$ cat config.mk
export PLATFORM = ihp-sg13g2
export DESIGN_NAME = multi_source_scheduler
export DESIGN_NICKNAME = d
export VERILOG_FILES = /design/src/rtl/multi_source_scheduler.sv
export SDC_FILE = /design/constraint.sdc
export NUM_CORES = 2
export LEC_CHECK = 0
export ABC_AREA = 1
export BUFFER_PORTS_ARGS = -buffer_cell sg13g2_buf_4
export CORE_ASPECT_RATIO = 1.2
export CORE_MARGIN = 20
export CORE_UTILIZATION = 56
export CTS_CLUSTER_DIAMETER = 120
export DETAILED_ROUTE_END_ITERATION = 8
export PLACE_DENSITY = 0.78
export RECOVER_POWER = 100
export SYNTH_ARGS = -nofsm -noshare
export SYNTH_HDL_FRONTEND = slang
export SYNTH_SLANG_ARGS = --single-unit
$ cat constraint.sdc
create_clock -name clk -period 1.9 [get_ports clk]
set_clock_uncertainty 0.2 [all_clocks]
set_input_delay 0.19 -clock clk [delete_from_list [all_inputs] [get_ports clk]]
set_output_delay 0.19 -clock clk [all_outputs]
set_load 0.01 [all_outputs]
$ cat src/rtl/multi_source_scheduler.sv
// Multi-source vertex scheduler: one FIFO per input stream, a selectable
// arbiter (occupancy / round-robin / fixed priority) and a registered
// issue stage that resolves push/pull entries into vertex updates.
// Ports:
//   clk, rst (async, active-low)
//   src_*            per-source write interface (id/value/edge/flag/valid/iter_end)
//   arb_mode         arbitration policy select
//   next_stage_full  downstream backpressure, blocks all grants
//   src_stage_full   per-source programmable-full (combinational from count)
//   push_flag, update_v_id, update_v_value, update_src, update_v_valid
//                    registered issue outputs
//   iteration_end    registered "all sources done and drained"
//   overflow_err     sticky per-source write-while-full flag
module multi_source_scheduler #(
    parameter int unsigned   V_ID_WIDTH    = 32,
    parameter int unsigned   V_VALUE_WIDTH = 32,
    parameter int unsigned   SRC_NUM       = 2,
    parameter int unsigned   FIFO_DEPTH    = 16,
    parameter int unsigned   FULL_MARGIN   = 4,
    parameter int unsigned   HUB_NUM       = 32,
    parameter logic [1023:0] HUB_TABLE     = 1024'b0,
    localparam int unsigned  SI_W          = $clog2(SRC_NUM),
    localparam int unsigned  CW            = $clog2(FIFO_DEPTH) + 1
) (
    input  logic                             clk,
    input  logic                             rst,
    input  logic [SRC_NUM-1:0]               src_push_flag,
    input  logic [SRC_NUM*V_ID_WIDTH-1:0]    src_v_id,
    input  logic [SRC_NUM*V_VALUE_WIDTH-1:0] src_v_value,
    input  logic [SRC_NUM*V_ID_WIDTH-1:0]    src_v_edge,
    input  logic [SRC_NUM-1:0]               src_valid,
    input  logic [SRC_NUM-1:0]               src_iter_end,
    input  logic [1:0]                       arb_mode,
    input  logic                             next_stage_full,
    output logic [SRC_NUM-1:0]               src_stage_full,
    output logic                             push_flag,
    output logic [V_ID_WIDTH-1:0]            update_v_id,
    output logic [V_VALUE_WIDTH-1:0]         update_v_value,
    output logic [SI_W-1:0]                  update_src,
    output logic                             update_v_valid,
    output logic                             iteration_end,
    output logic [SRC_NUM-1:0]               overflow_err
);

    localparam int unsigned AW       = $clog2(FIFO_DEPTH);
    localparam logic [CW-1:0] DEPTH_C = CW'(FIFO_DEPTH);
    localparam logic [CW-1:0] FULL_C  = CW'(FIFO_DEPTH - FULL_MARGIN);

    // Per-source FIFO views used by the arbiter and issue mux
    logic [CW-1:0]            w_count     [SRC_NUM];
    logic                     w_head_flag [SRC_NUM];
    logic [V_ID_WIDTH-1:0]    w_head_id   [SRC_NUM];
    logic [V_VALUE_WIDTH-1:0] w_head_val  [SRC_NUM];
    logic [V_ID_WIDTH-1:0]    w_head_edge [SRC_NUM];
    logic [SRC_NUM-1:0]       w_rd_en;

    logic                     w_grant_vld;
    logic [SI_W-1:0]          w_grant_idx;
    logic [CW-1:0]            w_best_cnt;
    logic [SI_W-1:0]          w_rr_idx;
    logic [SI_W-1:0]          r_rr_ptr;

    logic                     w_sel_flag;
    logic [V_ID_WIDTH-1:0]    w_sel_id;
    logic [V_VALUE_WIDTH-1:0] w_sel_val;
    logic [V_ID_WIDTH-1:0]    w_sel_edge;
    logic                     w_hub_hit;
    logic                     w_all_empty;

    logic                     r_push_flag;
    logic [V_ID_WIDTH-1:0]    r_id;
    logic [V_VALUE_WIDTH-1:0] r_val;
    logic [SI_W-1:0]          r_src;
    logic                     r_valid;
    logic                     r_iter_end;

    // Source index k steps after ptr, wrapping at SRC_NUM
    function automatic logic [SI_W-1:0] rr_step(input logic [SI_W-1:0] ptr, input int unsigned k);
        int unsigned sum;
        sum = 32'(ptr) + k;
        if (sum >= SRC_NUM) sum = sum - SRC_NUM;
        return SI_W'(sum);
    endfunction

    // Per-source FIFO storage, pointers, occupancy and overflow flag
    for (genvar g = 0; g < SRC_NUM; g++) begin : g_src
        logic                     r_mem_flag [FIFO_DEPTH];
        logic [V_ID_WIDTH-1:0]    r_mem_id   [FIFO_DEPTH];
        logic [V_VALUE_WIDTH-1:0] r_mem_val  [FIFO_DEPTH];
        logic [V_ID_WIDTH-1:0]    r_mem_edge [FIFO_DEPTH];
        logic [AW-1:0]            r_wr_ptr;
        logic [AW-1:0]            r_rd_ptr;
        logic [CW-1:0]            r_count;
        logic                     r_ovf;
        logic                     w_wr;
        logic                     w_drop;

        // A full FIFO still accepts a write when it is being read the same cycle
        assign w_wr   = src_valid[g] && ((r_count != DEPTH_C) || w_rd_en[g]);
        assign w_drop = src_valid[g] && (r_count == DEPTH_C) && !w_rd_en[g];

        always_ff @(posedge clk) begin
            if (rst && w_wr) begin
                r_mem_flag[r_wr_ptr] <= src_push_flag[g];
                r_mem_id[r_wr_ptr]   <= src_v_id[g*V_ID_WIDTH +: V_ID_WIDTH];
                r_mem_val[r_wr_ptr]  <= src_v_value[g*V_VALUE_WIDTH +: V_VALUE_WIDTH];
                r_mem_edge[r_wr_ptr] <= src_v_edge[g*V_ID_WIDTH +: V_ID_WIDTH];
            end
        end

        always_ff @(posedge clk or negedge rst) begin
            if (!rst) begin
                r_wr_ptr <= '0;
                r_rd_ptr <= '0;
                r_count  <= '0;
                r_ovf    <= 1'b0;
            end else begin
                if (w_wr)       r_wr_ptr <= r_wr_ptr + AW'(1);
                if (w_rd_en[g]) r_rd_ptr <= r_rd_ptr + AW'(1);
                if (w_wr && !w_rd_en[g])      r_count <= r_count + CW'(1);
                else if (!w_wr && w_rd_en[g]) r_count <= r_count - CW'(1);
                if (w_drop)     r_ovf    <= 1'b1;
            end
        end

        assign w_count[g]        = r_count;
        assign w_head_flag[g]    = r_mem_flag[r_rd_ptr];
        assign w_head_id[g]      = r_mem_id[r_rd_ptr];
        assign w_head_val[g]     = r_mem_val[r_rd_ptr];
        assign w_head_edge[g]    = r_mem_edge[r_rd_ptr];
        assign src_stage_full[g] = (r_count >= FULL_C);
        assign overflow_err[g]   = r_ovf;
    end

    // Arbiter: at most one grant per cycle, none under backpressure
    always_comb begin
        w_grant_vld = 1'b0;
        w_grant_idx = '0;
        w_best_cnt  = '0;
        w_rr_idx    = '0;
        if (!next_stage_full) begin
            case (arb_mode)
                2'd0: begin
                    // Ascending scan with >= hands ties to the higher index
                    for (int unsigned s = 0; s < SRC_NUM; s++) begin
                        if ((w_count[s] != '0) && (w_count[s] >= w_best_cnt)) begin
                            w_grant_vld = 1'b1;
                            w_grant_idx = SI_W'(s);
                            w_best_cnt  = w_count[s];
                        end
                    end
                end
                2'd1: begin
                    for (int unsigned k = 1; k <= SRC_NUM; k++) begin
                        w_rr_idx = rr_step(r_rr_ptr, k);
                        if (!w_grant_vld && (w_count[w_rr_idx] != '0)) begin
                            w_grant_vld = 1'b1;
                            w_grant_idx = w_rr_idx;
                        end
                    end
                end
                default: begin
                    for (int unsigned s = 0; s < SRC_NUM; s++) begin
                        if (!w_grant_vld && (w_count[s] != '0)) begin
                            w_grant_vld = 1'b1;
                            w_grant_idx = SI_W'(s);
                        end
                    end
                end
            endcase
        end
        w_rd_en = '0;
        if (w_grant_vld) w_rd_en[w_grant_idx] = 1'b1;
    end

    // Round-robin pointer tracks the last granted source in every mode
    always_ff @(posedge clk or negedge rst) begin
        if (!rst)             r_rr_ptr <= SI_W'(SRC_NUM - 1);
        else if (w_grant_vld) r_rr_ptr <= w_grant_idx;
    end

    // Head of the granted FIFO
    assign w_sel_flag = w_head_flag[w_grant_idx];
    assign w_sel_id   = w_head_id[w_grant_idx];
    assign w_sel_val  = w_head_val[w_grant_idx];
    assign w_sel_edge = w_head_edge[w_grant_idx];

    // Hub lookup on the pulled neighbour id
    always_comb begin
        w_hub_hit = 1'b0;
        for (int unsigned k = 0; k < HUB_NUM; k++) begin
            if (w_sel_edge == V_ID_WIDTH'(HUB_TABLE[32*k +: 32])) w_hub_hit = 1'b1;
        end
    end

    always_comb begin
        w_all_empty = 1'b1;
        for (int unsigned s = 0; s < SRC_NUM; s++) begin
            if (w_count[s] != '0) w_all_empty = 1'b0;
        end
    end

    // Issue register; all-ones push ids are consumed without an update
    always_ff @(posedge clk or negedge rst) begin
        if (!rst) begin
            r_push_flag <= 1'b0;
            r_id        <= '0;
            r_val       <= '0;
            r_src       <= '0;
            r_valid     <= 1'b0;
            r_iter_end  <= 1'b0;
        end else begin
            r_push_flag <= 1'b0;
            r_id        <= '0;
            r_val       <= '0;
            r_src       <= '0;
            r_valid     <= 1'b0;
            r_iter_end  <= (&src_iter_end) && w_all_empty && !w_grant_vld;
            if (w_grant_vld) begin
                if (w_sel_flag) begin
                    if (w_sel_id != '1) begin
                        r_push_flag <= 1'b1;
                        r_id        <= w_sel_edge;
                        r_val       <= w_sel_val;
                        r_src       <= w_grant_idx;
                        r_valid     <= 1'b1;
                    end
                end else begin
                    r_id    <= w_sel_id;
                    r_val   <= w_hub_hit ? V_VALUE_WIDTH'(w_sel_id) : V_VALUE_WIDTH'(w_sel_edge);
                    r_src   <= w_grant_idx;
                    r_valid <= 1'b1;
                end
            end
        end
    end

    assign push_flag      = r_push_flag;
    assign update_v_id    = r_id;
    assign update_v_value = r_val;
    assign update_src     = r_src;
    assign update_v_valid = r_valid;
    assign iteration_end  = r_iter_end;

endmodule
==> metrics.txt <==
outcome finished, violations left; failing checks negative setup slack; Required @ worst endpoint 2.06 ns; headroom to the max-slew limit 79.5%; H-Tree Level Count 6; max-fanout violation count 0; grt ovf 0; Final Cycle Share 145%; clock-pin slew on the worst setup and hold paths 0.03 ns; CTS tree done; combinational power share 33.4%; total track usage 15.6%; Int Pwr 0.218 W; pre-CTS WS -1.53 ns; Metal3 routed WL 316 mm; dpl cell area 346000 um^2; P_sw 0.0890 W; first drt pass iteration count 5; Post-Layout Inst Area 382000 um^2; critical path's largest stage delay 0.28 ns; most used cell, CP nand2_2; via count 149000; fin nets 24600; max-cap viol count 0; Core Box Area 533000 um^2; critical-path cell list inv_4, buf_16, buf_1, buf_8, nand2b_1, nand3_1, nand3_1, nand3_1, nand2_2, nand2_2, nand2_2, buf_4, nand2_1, nor2_2, nand2_2, nor2_2, nand2_2, buf_8, buf_16, buf_1, nand4_1, nand2_1; Clk Tree Root Cell buf_16; drt drc 0; crit-path max FO 8; Max Freq 363 MHz; clock share of power 19.9%; vias in the first global route 141000; worst setup margin -0.854 ns; Sink Count 3201; Iteration-0 DRC Markers 12500; Routed Antenna Nets 0; Slew @ Worst Pin 0.513 ns; power density over the cells 803 nW/um^2; CP max stage cell dfrbpq_2; first-pass GRT wire length 1090 mm; most frequent cells in the layout o21ai_1, dfrbpq_1, tiehi, nand2_1, buf_1; dpl hpwl 578 mm; Seq pwr share 46.7%; initial antenna violation count 6; TAP cells 0; CP arrival 2.91 ns; reg2reg setup slack -0.85 ns; max-slew violations 0; share of layout cells above drive strength 1 18.8%; Vert. Die Dim 842 um; CP startpoint kind flip-flop; Die X-Extent 708 um; most common cell after layout, fill and taps aside o21ai_1; Most used DFF post-synth dfrbpq_1; Post-Synthesis Cells 17300; GPL Wtd Cong 0.540; Min-Delay Path Class flip-flop to flip-flop; I/O pin count 275; Hold Fails Final Rpt 0; port bufs 274; Yosys Warn Count 1; Num CTS Buffers 474; Routed Metal4 length 71.2 mm; Crit. End Element flip-flop; RSZ-0062 raised after global routing true; critical path type flip-flop to flip-flop; Metal2 Wirelength 378 mm; static leakage 12800 nW; synth unique cells 34; Routed wire per std cell 31.5 um; final setup fails 3190; Hold WS 0.0833 ns; Row Count 211; DIE AREA 596000 um^2; largest net degree at the start of global routing 9; initial core utilization 56.3%; Seq cells post-synth 3201; sequential fraction of the synthesis area 52.3%; Switching Share 29.0%; clock latency on the worst-skew pair 0.48 ns; CP delay by family, top simple AND/OR/NAND/NOR gates; Max IR drop VDD 0.0680 V; minimum clock period after layout 2.75 ns; Worst Path Buf+Inv 8; syn avg cell area 17.3 um^2; Via density 6.09; Longest Clk Path Bufs 4; routed wire length 771 mm; Netlist Area Pre-Place 300000 um^2; synth-to-layout area growth 27.3%
[timing repair]
item / CTS / global route
pin swaps: 97 / 182
setup buffers: 56 / 117
gates resized for setup: 351 / 519
gates cloned: 0 / 0
hold buffers: 264 / 0
hold endpoints to repair: 3039 / 0
setup endpoints to repair: 3187 / 3196
[state kept, by name, summed over array words and instances (netlist names)]
register / flops
g_src.r_count: 10
g_src.r_mem_edge: 1024
push_flag: 1
update_src: 1
r_rr_ptr: 1
update_v_id: 32
g_src.r_mem_id: 1024
g_src.r_wr_ptr: 8
g_src.r_rd_ptr: 8
g_src.r_ovf: 2
update_v_valid: 1
g_src.r_mem_val: 1024
update_v_value: 32
g_src.r_mem_flag: 32
iteration_end: 1
[kinds of logic after synthesis]
| logic type | after synthesis | synth area share, % |
|---|---|---|
| buffers and inverters | 2032 | 11.9 |
| other | 1 | 0.00242 |
| and+or+nand+nor | 7740 | 22.5 |
| xor gates and xnor gates | 23 | 0.111 |
| muxes | 18 | 0.109 |
| AOI/OAI and AO/OA | 4287 | 13.2 |
| DFF | 3201 | 52.3 |
[metrics by stage]
stage | util, % | total power (W) | TNS (ns) | cells
final | 71.7 | 0.307 | -1666.21 | 24400
after global routing | 71.7 | 0.318 | -2054.31 | 24400
after CTS | 70.7 | 0.301 | -1355.79 | 24300
after detailed placement | 65.0 | 0.237 | -1449.58 | 23500
after global placement | 65.0 | 0.234 | -1336.77 | 23500
after floorplan | - | 0.194 | -194.98 | 20400
[synthesized netlist by cell type, drive strengths merged, types with 5 or more instances]
master  count  area (um^2)
a22oi     141         1530
dfrbpq   3201       157000
nor2b     238         2160
buf      1593        33200
nand2b   1249        11300
and2       19          172
nand3    1449        13100
nor3       70          693
nand2    4401        37300
nor2      237         1730
nand3b     26          330
nand4      43          468
xnor2      23          334
mux2       18          327
a221oi     33          479
a21oi     821         7460
a21o       33          419
o21ai    3259        29600
nor4        5         76.2
inv       439         2400
[tightest hold or removal path, cell delays in order, from the launching register on]
cell and delay, ns:
dfrbpq_1 0.18, nand2_2 0.04, o21ai_1 0.03
[cell type report]
class / count / area, um^2
Sequential cell: 3201 / 157000
Fill cell: 22300 / 151000
Multi-Input combinational cell: 12100 / 109000
Timing Repair Buffer: 5079 / 67400
Clock buffer: 522 / 23700
Tie cell: 3104 / 22500
Inverter: 439 / 2420
Antenna cell: 19 / 103
Clock inverter: 2 / 10.9
[power groups by stage]
| stage | clock network, W | registers (W) | logic (W) |
|---|---|---|---|
| 6_report | 0.0610 | 0.143 | 0.102 |
| 5_1_grt | 0.0628 | 0.145 | 0.110 |
| 4_1_cts | 0.0604 | 0.143 | 0.0972 |
| 3_5_place_dp | 0 | 0.143 | 0.0940 |
| 3_3_place_gp | 0 | 0.143 | 0.0913 |
| 2_1_floorplan | 0 | 0.139 | 0.0545 |
[per-layer routing]
layer	vias up	track usage (%)	share of wire [%]
Metal2	69200	38.3	49
Metal4	252	1.60	9.2
Metal1	71100	-	-
Metal3	8267	23.7	41
Metal5	-	0.211	0.78
[final timing paths]
check | startpoint | end | depth (start not counted)
setup reg to reg | g_src[1].r_rd_ptr[0] | update_v_value[28] | 22
max in group asynchronous | rst | g_src[1].r_rd_ptr[0] | 6
setup / recovery | g_src[1].r_rd_ptr[0] | update_v_value[28] | 22
min in group asynchronous | rst | g_src[0].r_rd_ptr[0] | 3
hold / removal | g_src[1].r_mem_val[12][24] | g_src[1].r_mem_val[12][24] | 2
hold reg to reg | g_src[1].r_mem_val[12][24] | g_src[1].r_mem_val[12][24] | 2
(Power assumes the default switching activity.)
